**src/rtl/mem_access_unit.sv**
```systemverilog
// Request-side front end for the single-port data memory: accepts one load/store at a time,
// range-checks the word address, absorbs the one-cycle read latency and returns a response.
module mem_access_unit #(
    parameter int ADDR_WIDTH = 8,
    parameter int MEM_DEPTH  = 4
) (
    input  logic                  clk,
    input  logic                  rst,
    input  logic                  req_valid,
    output logic                  req_ready,
    input  logic                  req_write,
    input  logic [ADDR_WIDTH-1:0] req_addr,
    input  logic [15:0]           req_wdata,
    output logic                  resp_valid,
    input  logic                  resp_ready,
    output logic [15:0]           resp_rdata,
    output logic                  resp_error,
    output logic [ADDR_WIDTH-1:0] mem_address,
    output logic [15:0]           mem_write_data,
    output logic                  mem_write_enable,
    input  logic [15:0]           mem_read_data
);

    typedef enum logic [2:0] {
        IDLE,
        WRITE,
        READ,
        CAPTURE,
        RESP
    } state_t;

    // One extra bit so MEM_DEPTH == 2**ADDR_WIDTH is representable.
    localparam logic [ADDR_WIDTH:0] DEPTH_LIMIT = (ADDR_WIDTH + 1)'(MEM_DEPTH);

    state_t state;
    state_t next_state;
    logic   accept;
    logic   in_range;

    assign accept   = req_valid && (state == IDLE);
    assign in_range = ({1'b0, req_addr} < DEPTH_LIMIT);

    always_ff @(posedge clk or posedge rst) begin
        if (rst) begin
            state <= IDLE;
        end else begin
            state <= next_state;
        end
    end

    // All handshake and memory strobes are pure state decodes, so they never glitch on request inputs.
    always_comb begin
        next_state       = state;
        req_ready        = 1'b0;
        resp_valid       = 1'b0;
        mem_write_enable = 1'b0;
        case (state)
            IDLE: begin
                req_ready = !rst;
                if (accept) begin
                    if (!in_range) begin
                        next_state = RESP;
                    end else if (req_write) begin
                        next_state = WRITE;
                    end else begin
                        next_state = READ;
                    end
                end
            end
            WRITE: begin
                mem_write_enable = 1'b1;
                next_state       = RESP;
            end
            READ: begin
                next_state = CAPTURE;
            end
            CAPTURE: begin
                next_state = RESP;
            end
            RESP: begin
                resp_valid = 1'b1;
                if (resp_ready) begin
                    next_state = IDLE;
                end
            end
            default: begin
                next_state = IDLE;
            end
        endcase
    end

    // Address and write data are captured only on accept and held for the whole transaction.
    always_ff @(posedge clk or posedge rst) begin
        if (rst) begin
            mem_address    <= '0;
            mem_write_data <= '0;
            resp_rdata     <= '0;
            resp_error     <= 1'b0;
        end else if (accept) begin
            mem_address    <= req_addr;
            mem_write_data <= req_wdata;
            resp_rdata     <= '0;
            resp_error     <= !in_range;
        end else if (state == CAPTURE) begin
            resp_rdata <= mem_read_data;
        end
    end

endmodule

```
**config.mk**
```make
export PLATFORM = ihp-sg13g2
export DESIGN_NAME = mem_access_unit
export DESIGN_NICKNAME = d
export VERILOG_FILES = /design/src/rtl/mem_access_unit.sv
export SDC_FILE = /design/constraint.sdc
export NUM_CORES = 1
export LEC_CHECK = 0
export ABC_AREA = 1
export BUFFER_PORTS_ARGS = -buffer_cell sg13g2_buf_2
export CAP_MARGIN = 10
export CORE_UTILIZATION = 25
export DETAILED_ROUTE_END_ITERATION = 16
export MAX_ROUTING_LAYER = Metal4
export PLACE_DENSITY = 0.58
export SLEW_MARGIN = 30
export SYNTH_ARGS = -nofsm -noshare
export SYNTH_HDL_FRONTEND = slang
export SYNTH_SLANG_ARGS = --single-unit
```
**constraint.sdc**
```tcl
create_clock -name clk -period 1.75 [get_ports clk]
set_clock_uncertainty 0.2 [all_clocks]
set_input_delay 0.2625 -clock clk [delete_from_list [all_inputs] [get_ports clk]]
set_output_delay 0.2625 -clock clk [all_outputs]
set_load 0.005 [all_outputs]
```
## Yosys cells after proc, flatten, opt, wreduce, memory -nomap -nowiden

Cells that the tools add are included.

| storage, ports and cells | value |
|---|---|
| bits in registers | 44 |
| output and inout port bits | 44 |

| cells by class | value |
|---|---|
| order comparisons | 1 |
| eq/ne operators | 6 |
| mux-type cells | 10 |
| reductions and logical operators | 7 |

Operator list:

| kind | number |
|---|---|
| $mux W16 | 2 |
| $pmux W3 S4 | 1 |
| $mux W3 | 3 |
| $lt A8 B3 Y1 const B | 1 |
| $eq A3 B2 Y1 const B | 2 |
| $ne A2 B2 Y1 const B | 2 |
| $eq A3 B1 Y1 const B | 1 |
| $eq A3 B3 Y1 const B | 1 |
| $logic_not A3 Y1 | 1 |
| $mux W1 | 3 |
| $logic_not A1 Y1 | 2 |
| $mux W2 | 1 |
| $reduce_and A2 Y1 | 1 |
| $reduce_bool A2 Y1 | 1 |
| $reduce_or A2 Y1 | 1 |
| $logic_and A1 B1 Y1 | 1 |

## Longest topological paths before layout

Gate-level depths: netlist of run 1.

| depth | value |
|---|---|
| depth after elaboration | 4 |
| depth in mapped cells | 7 |
| gate-level depth less buffers | 6 |

## Least setup slack after synthesis of run 1

OpenSTA, ideal clock, no wires.

| timing path | value |
|---|---|
| path type | reg-to-reg |
| start | register state[1] |
| end | register resp_rdata[0] |
| data arrival time | 0.697 ns |
| required time | 1.429 ns |
| path slack | 0.731 ns |
| stages on the path, launching flop included | 7 |
| clock period less this slack | 1.019 ns |
| cell sequence | dfrbpq_1 nor3_2 nand2_2 buf_8 nand2_2 buf_8 o21ai_1 |

| on the way | value |
|---|---|
| word-level cells in the longest chain between the ends | 3 |

Ends and longest elaborated chain:

| item | line | text |
|---|---|---|
| from (decl) | 35 | `state_t state;` |
| from (signal assigned) | 47 | `state <= next_state;` |
| $logic_not A3 Y1 | 40 | `assign accept = req_valid && (state == IDLE);` |
| $logic_and A1 B1 Y1 | 40 |  |
| $mux W16 or $reduce_bool A2 Y1 (tied branches) | n/a |  |
| to (signal assigned) | 105 | `resp_rdata <= mem_read_data;` |
| to (decl) | 16 | `output logic [15:0] resp_rdata,` |

Parallel ways exist; a longest one is shown, timed or not.
A chain may end at the register's enable or synchronous reset.

## Final worst setup path of run 1

| timing path | value |
|---|---|
| start | register state[1] |
| end | register mem_write_data[6] |

| on the way | value |
|---|---|
| word-level cells in the longest chain between the ends | 2 |

Ends and longest elaborated chain:

| item | line | text |
|---|---|---|
| $logic_not A3 Y1 | 40 |  |
| $logic_and A1 B1 Y1 | 40 |  |
| to (signal assigned) | 101 | `mem_write_data <= req_wdata;` |
| to (decl) | 19 | `output logic [15:0] mem_write_data,` |

No other way between the ends.

==> results.cfg, run 1 <==
[synthesis]
synth_seq_cells = 44
synth_compound_area_frac = 0.0518
synthCells = 157
yosysUniqueCellTypes = 16
synthMuxAreaShare = 0.131
synth_simple_gate_area_frac = 0.0971
yosys.area.top_type = dfrbpq_1
synth.area.top_cells = dfrbpq_1 65%, mux2_1 13%, nand2_1 5.5%
synth_nets = 202
syn_area_per_cell_um2 = 21.2
netlist_area_mm2 = 0.00333
synth_comb_area_leader = multiplexers
synth_xor_area_frac = 0
ys_seq_area_frac = 0.648
synth_top_area_share = 0.648
ys_warn_count = 1

[power]
clockPowerShare = 0.143
pwr-share-seq = 0.626
p_switching_mw = 0.582
power_frac_comb = 0.231
leakage_nw = 540
switching_share = 0.196
powerDensity_mw_per_mm2 = 613
ir_worst_vdd_mv = 5.77
internal_power_mw = 2.38
p_total_mw = 2.96

[critical_path]
critPathMaxStageDelay_ns = 0.22
crit_cells = 5
critical_path_arrival_ns = 1.24
crit_start = state[1]
critical_path_required_ns = 1.66
reg2regPathDepth = 5
path_max_fanout = 8
path_cells = nor3_2, nand2_2, buf_1, buf_1, mux2_1
path_class = register to register
cp-end-kind = register
crit_top_cell = buf_1
start_kind = register
path_buf_inv = 2
timing.rr.start = state[1]
crit_family = buffers and inverters
slowest_stage = dfrbpq_1

[cts]
cts.htree.levels = 3
cts_hold_buf = 15
cts_setup_buffers = 0
cts-root-buf = buf_4
cts_resized = 0
path_clk_slew_ns = 0.04
clk_path_buf_depth = 2
clk_latency_ns = 0.22
cts_tree = built
cts_sinks = 44
numCtsBuffers = 9

[timing]
rsz0062_at_grt = false
final_hold_viol_count = 0
setup_viol = 0
relSlewSlack = 0.901
fmax_mhz = 750
post-route-min-period_ns = 1.33
fin_setup_tns_ns = 0
fin_ws_ns = 0.417
timing.hold.ws_ns = 0.0199
fin_crit_sh = 0.761
drv_fanout = 0
worstMarginPinSlew_ns = 0.247
finalMaxSlewViolations = 0

[layout]
drive_gt1_frac = 0.350
finalInstanceArea_mm2 = 0.00483
nets = 343
n_antenna_cell = 0
fillCellCount = 843
area_growth_pct = 45.2

[floorplan]
pin_count = 89
die_area_mm2 = 0.0226
start_util = 0.256
fp.dieW_um = 150
rows = 30
die_h_um = 150
core_area_mm2 = 0.0130
tap_cells = 0

[global_routing]
grt_use_total = 0.0614
grt_pass1_wl_mm = 10.7
antenna_found_initial = 0
grt_pass1_vias = 1609
grt_max_degree = 9
grt-ovfl-total = 0

[hold_path]
min_path_cells = 3
min_from = mem_read_data[3]
min_path_type = input port to register

[placement]
dp_hpwl_mm = 5.71
pre_cts_slack_ns = 0.422
place_area_mm2 = 0.00414
port_buffers = 88
gp_congestion = 0.638

[detailed_routing]
first_pass_iters = 4
vias_per_cell = 4.92
drt_iter0_drc = 58
totalWireLength_mm = 7.45
vias = 1477
drcViolationCount = 0
wl_per_cell_um = 24.8
ant_nets = 0

[job]
cap_violations = 0

[status]
run_status = finished, final reports clean
==> cells in the mapped netlist, drive strengths merged <==
master and instances:
nor2b 1, a21oi 2, dfrbpq 44, nand3 2, buf 5, nor2 8
nand2b 1, nor3 2, o21ai 17, mux2 24, inv 24, nand2 27
==> tightest hold or removal path: stages <==
cell and delay (ns):
buf_2 0.06, nand2_1 0.03, o21ai_1 0.05
==> layout by cell type (no fill, tap or decap), types with 8 or more instances in the layout <==
cell type	n
nor2_1	8
o21ai_1	17
dfrbpq_1	44
inv_1	27
mux2_1	24
buf_4	9
nand2_1	25
buf_2	91
buf_1	10
dlygate4sd3_1	33
==> final cells by class <==
cell class	count	area [µm²]	area share
inverter	24	132	0.0274
clock inverter	4	21.8	0.00451
clock buffer	9	131	0.0270
timing repair buffer	135	1460	0.302
sequential	44	2160	0.446
multi-input combinational	84	931	0.193
==> logic make-up (layout without fill, tap and decap cells) <==
kind of cell | Yosys count | after routing
DFF | 44 | 44
and+or+nand+nor | 41 | 41
buffers and inverters | 29 | 172
muxes | 24 | 24
AOI/OAI and AO/OA | 19 | 19
==> power by group through the flow <==
stage | sequential (mW) | combinational (mW) | clock [mW]
final | 1.86 | 0.684 | 0.423
after global routing | 1.88 | 0.752 | 0.484
after CTS | 1.86 | 0.676 | 0.443
after detailed placement | 1.88 | 0.652 | 0
after global placement | 1.88 | 0.643 | 0
after floorplan | 1.87 | 0.352 | 0
==> state kept, by name (all words and copies together) (netlist names) <==
| signal | cells |
|---|---|
| mem_address | 8 |
| state | 3 |
| resp_rdata | 16 |
| resp_error | 1 |
| mem_write_data | 16 |
==> metrics by stage <==
step,utilization,std cells
after global routing,0.371,300
after CTS,0.349,282
after floorplan,-,157
after detailed placement,0.318,254
after global placement,0.318,254
final,0.371,300
==> per-layer routing <==
metal   share of wire  routed length (µm)  global-route usage  up-vias
Metal5              0                   0                   -        -
Metal4         0.0048                  36                   0        0
Metal3           0.43                3200              0.0696       12
Metal2           0.57                4220               0.112      645
Metal1              -                   -                   -      820
==> path summary, 6_finish.rpt <==
| kind | end | slack (ns) |
|---|---|---|
| min in group asynchronous | mem_write_data[15] | 0.25 |
| setup / recovery | mem_write_data[6] | 0.42 |
| max in group asynchronous | resp_rdata[4] | 0.81 |
| setup reg to reg | mem_write_data[6] | 0.42 |
| hold reg to reg | resp_rdata[4] | 0.10 |
| hold / removal | resp_rdata[3] | 0.02 |
Power figures use the tool's default switching activity.
==> run 2: changes to the inputs <==
Settings changed: PLACE_DENSITY 0.58 to 0.6.
Clock period 1.75 ns to 1.2 ns, I/O delays scaled along.
==> run 2 against run 1 <==
Worst setup slack worse by 0.37 ns. Power up 50%. Sequential power is 46% higher. Critical path type is now register to primary output. Critical endpoint is now mem_write_enable. Largest power group unchanged. Highest routed layer unchanged.
==> results.cfg, run 2 (synthesized netlist as in run 1, its figures left out) <==
[placement]
dp_hpwl_mm = 5.90
place_area_mm2 = 0.00421
port_buffers = 88
gp_congestion = 0.639

[critical_path]
path_max_fanout = 3
start_kind = register
critical_path_arrival_ns = 0.78
timing.rr.start = state[0]
crit_family = flip-flops
crit_cells = 5
path_cells = inv_1, nor2_1, inv_1, nor2_1, buf_2
cp-end-kind = primary output
slowest_stage = dfrbpq_2
critical_path_required_ns = 0.82
r2r-end = mem_write_data[9]
path_buf_inv = 3
path_class = register to primary output
reg2reg_slack_ns = 0.05
critPathMaxStageDelay_ns = 0.20
reg2regPathDepth = 6

[layout]
mostFrequentLayoutCells = 91 x buf_2, 43 x dlygate4sd3_1, 41 x dfrbpq_1
n_antenna_cell = 0
final_common_cell = buf_2
nets = 366
finalInstanceArea_mm2 = 0.00518
fillCellCount = 827
area_growth_pct = 55.7
largestRegisters = mem_write_data (16), resp_rdata (16), mem_address (8)
drive_gt1_frac = 0.365

[floorplan]
start_util = 0.256
core_area_mm2 = 0.0130
die_area_mm2 = 0.0226
pin_count = 89
fp.dieW_um = 150
rows = 30
die_h_um = 150
tap_cells = 0

[detailed_routing]
first_pass_iters = 4
vias = 1507
drcViolationCount = 0
dr_wl_metal4_um = 44
totalWireLength_mm = 7.79
wirelength_metal2_mm = 4.54
topRoutingLayerUsed = Metal4
vias_per_cell = 4.67
wl_per_cell_um = 24.1
wl_metal3_mm = 3.21
drt_iter0_drc = 35
ant_nets = 0

[power]
powerDensity_mw_per_mm2 = 858
p_total_mw = 4.44
ir_worst_vdd_mv = 7.35
leakage_nw = 525

[cts]
cts_tree = built
path_clk_slew_ns = 0.05
clk_latency_ns = 0.23
numCtsBuffers = 9
clk_path_buf_depth = 2
cts-root-buf = buf_4
cts_sinks = 44
cts.htree.levels = 3

[global_routing]
grt_max_degree = 9
grt_pass1_wl_mm = 11.3
antenna_found_initial = 0
grt_pass1_vias = 1699
grt-ovfl-total = 0
grt_use_total = 0.0651

[timing]
finalMaxSlewViolations = 0
timing.hold.ws_ns = 0.0267
post-route-min-period_ns = 1.16
drv_fanout = 0
worstMarginPinSlew_ns = 0.228
final_hold_viol_count = 0
relSlewSlack = 0.909
rsz0062_at_grt = true
fin_crit_sh = 0.964
fmax_mhz = 864
setup_viol = 0

[hold_path]
hold_end = state[1]
min_path_type = input port to register
min_from = req_valid
min_path_cells = 5

[job]
cap_violations = 0

[status]
run_status = finished, final reports clean
==> run 2: changes by cell type in the layout (fill, tap and decap cells not counted), sizes merged <==
cell,before,now
dlygate4sd3,33,43
buf,111,124
==> run 2: final cells by class <==
type	count	area (µm²)	area share
flip-flops and latches	44	2160	0.417
clock buffers	9	131	0.0252
multi-input cells	84	942	0.182
inverters	24	136	0.0263
clock inverters	4	21.8	0.00420
repair buffers	158	1790	0.345
==> run 2: worst max-delay path by stage <==
stage	from	to	slack [ns]
after global placement	state[0]	resp_rdata[4]	0.09
after floorplan	state[1]	resp_rdata[0]	0.18
final	state[0]	mem_write_enable	0.04
after global routing	state[0]	req_ready	-0.05
after detailed placement	state[0]	resp_rdata[0]	0.08
after CTS	state[0]	mem_write_enable	0.002
==> run 2: routing by layer <==
layer	global-route usage	up-vias
Metal2	0.121	639
Metal4	0	0
Metal5	-	-
Metal1	-	864
Metal3	0.0723	4
==> run 2: tightest hold or removal path, delay by kind of cell <==
kind,cells,cell delay (ns)
AO/OA/AOI/OAI,1,0.03
buffers and inverters,2,0.11
AND/OR/NAND/NOR,2,0.11
==> run 2: power breakdown <==
| group | switching (mW) | internal, mW |
|---|---|---|
| Combinational | 0.399 | 0.708 |
| Sequential | 0.147 | 2.57 |
| Clock | 0.331 | 0.286 |
| Total | 0.877 | 3.57 |
==> run 2: repair_timing <==
action                                  4_1_cts  5_1_grt
endpoints found under the setup margin        2       29
resized for setup                             2        7
endpoints found under the hold margin        44        0
pin swaps                                     0        2
hold buffers                                 43        0
setup buffers                                 0        9
==> run 2: stage by stage <==
step,utilization,TNS [ns],setup slack [ns],instances
floorplan,-,0,0.181,157
global placement,0.324,0,0.0892,258
detailed placement,0.324,0,0.0761,258
CTS,0.390,0,0.00220,314
global route,0.398,-0.292,-0.0541,323
finish,0.398,0,0.0430,323
==> run 3: changes to the inputs <==
Settings changed: ABC_AREA 1 to not set.
==> run 3 against run 2 <==
Utilization shrank 1.7 points. Cell count down 14%. Register-to-register slack improved by 0.05 ns. Die area is 0.59% higher. Sequential power is 16% lower. Sequential share of layout area grew 1.6 points. Worst setup slack got worse by 0.021 ns. Global-route usage fell by 0.48 points. Maximum frequency is 1.8% lower. Power is 23% lower. Non-clock buffer count fell by 17. Combinational power is 51% lower. Critical endpoint is now resp_error.
==> results.cfg, run 3 <==
[layout]
fillCellCount = 813
finalInstanceArea_mm2 = 0.00498
final_common_cell = buf_2
n_antenna_cell = 0
largestRegisters = mem_write_data (16), resp_rdata (16), mem_address (8)
mostFrequentLayoutCells = 95 x buf_2, 42 x dfrbpq_1, 41 x mux2_1
nets = 322
area_growth_pct = 48.6
regArea_mm2 = 0.00216
multi_input_area_mm2 = 0.00110
drive_gt1_frac = 0.416
final_cells = 279

[floorplan]
die_h_um = 151
tap_cells = 0
start_util = 0.257
fp.dieW_um = 151
die_area_mm2 = 0.0227
rows = 30
pin_count = 89
core_area_mm2 = 0.0131

[detailed_routing]
wirelength_metal2_mm = 3.86
ant_nets = 0
wl_per_cell_um = 26.4
drt_iter0_drc = 33
drcViolationCount = 0
first_pass_iters = 4
dr_wl_metal4_um = 7
vias = 1367
vias_per_cell = 4.90
wl_metal3_mm = 3.49
totalWireLength_mm = 7.36

[timing]
fmax_mhz = 849
fin_crit_sh = 0.982
worstMarginPinSlew_ns = 0.251
fin_setup_tns_ns = 0
setup_viol = 0
final_hold_viol_count = 0
post-route-min-period_ns = 1.18
drv_fanout = 0
rsz0062_at_grt = false
finalMaxSlewViolations = 0
relSlewSlack = 0.900

[global_routing]
use_metal3 = 0.0764
grt_pass1_wl_mm = 10.2
busiest_layer = Metal2
grt_max_degree = 9
antenna_found_initial = 0
grt_use_total = 0.0603
metal2_usage = 0.0999
use_metal4 = 0
grt-ovfl-total = 0
grt_pass1_vias = 1543

[synthesis]
yosysMostFrequentCell = dfrbpq_1
synth_nets = 176
netlist_area_mm2 = 0.00335
synth_seq_cells = 44
yosysUniqueCellTypes = 19
synth_flop_cell = dfrbpq_1
yosys.area.top_type = dfrbpq_1
synthCells = 131
syn_area_per_cell_um2 = 25.6
ys_seq_area_frac = 0.643
synth.area.top_cells = dfrbpq_1 64%, mux2_1 22%, and2_1 4.6%
synth_top_area_share = 0.643
synth_commonest_cells = 44 x dfrbpq_1, 41 x mux2_1, 17 x and2_1
ys_warn_count = 1

[power]
power_frac_comb = 0.157
switching_share = 0.166
pwr-share-seq = 0.667
p_switching_mw = 0.570
powerDensity_mw_per_mm2 = 690
internal_power_mw = 2.87
clockPowerShare = 0.176
leakage_nw = 542
ir_worst_vdd_mv = 4.50

[cts]
clk_path_buf_depth = 2
cts_tree = built
clk_latency_ns = 0.23
cts_sinks = 44
path_clk_slew_ns = 0.04
cts-root-buf = buf_4
numCtsBuffers = 9
cts.htree.levels = 3

[job]
cap_violations = 0

[critical_path]
cp-end-kind = register
path_max_fanout = 4
start_kind = input port
critical_path_arrival_ns = 1.09
critical_path_required_ns = 1.12
path_class = input port to register
reg2reg_slack_ns = 0.10

[hold_path]
min_path_type = input port to register

[status]
run_status = finished, final reports clean

[placement]
placedCellCount = 232
port_buffers = 88
dp_hpwl_mm = 5.72
gp_congestion = 0.659
place_area_mm2 = 0.00426
run 3: changes by cell type after synthesis, sizes merged, moves of 2 or more:
cell and delta:
inv -21, and2 +17, nand2 -24, nand3b +2, nor2 -5, a21oi -2, o21ai -14, mux2 +17
run 3: per-layer routing:
metal,vias up,part of all wire
Metal5,-,0
Metal4,0,0.00095
Metal3,2,0.47
Metal2,586,0.52
Metal1,779,-
run 3: timing repair:
item | CTS | global route
hold buffers | 30 | 3
setup endpoints to repair | 1 | 8
gates cloned | 0 | 0
hold endpoints to repair | 30 | 3
gates resized for setup | 1 | 7
setup buffers | 0 | 1
pin swaps | 0 | 0
run 3: layout make-up:
| cell class | instances | area share |
|---|---|---|
| flip-flops and latches | 44 | 0.433 |
| repair buffers | 141 | 0.311 |
| multi-input cells | 78 | 0.221 |
| clock buffers | 9 | 0.0262 |
| clock inverters | 4 | 0.00437 |
| inverters | 3 | 0.00364 |
run 3: path summary, 6_finish.rpt:
path,cells past startpoint,from,end
min reg2reg,1,mem_address[7],mem_address[7]
max in group asynchronous,4,rst,mem_address[3]
min in group asynchronous,3,rst,resp_rdata[9]
min,3,mem_read_data[1],resp_rdata[1]
max,5,req_addr[6],resp_error
max reg2reg,5,state[2],resp_rdata[11]
run 3: cell families after synthesis:
group	Yosys count	share of synthesized area
AO/OA/AOI/OAI	4	0.0119
buffers and inverters	9	0.0314
flip-flops	44	0.643
multiplexers	41	0.222
AND/OR/NAND/NOR	33	0.0920
run 3: critical path, stage by stage:
cell and delay (ns):
dlygate4sd3_1 0.36, buf_2 0.08, nor4_1 0.15, nand2_1 0.17, mux2_1 0.15
run 3: power by group through the flow:
stage | Clock [mW] | Sequential, mW | Combinational (mW)
2_1_floorplan | 0 | 2.31 | 0.203
3_3_place_gp | 0 | 2.31 | 0.477
3_5_place_dp | 0 | 2.31 | 0.480
4_1_cts | 0.632 | 2.29 | 0.541
5_1_grt | 0.693 | 2.31 | 0.588
6_report | 0.606 | 2.29 | 0.539
run 3: per-stage QoR:
step	hold WS, ns	setup slack [ns]	utilization	total power [mW]
after floorplan	0.0883	0.137	-	2.51
after global placement	0.108	0.0759	0.326	2.79
after detailed placement	0.110	0.0608	0.326	2.79
after CTS	0.000420	0.0138	0.376	3.46
after global routing	0.000413	0.00299	0.381	3.59
final	0.0162	0.0217	0.381	3.44
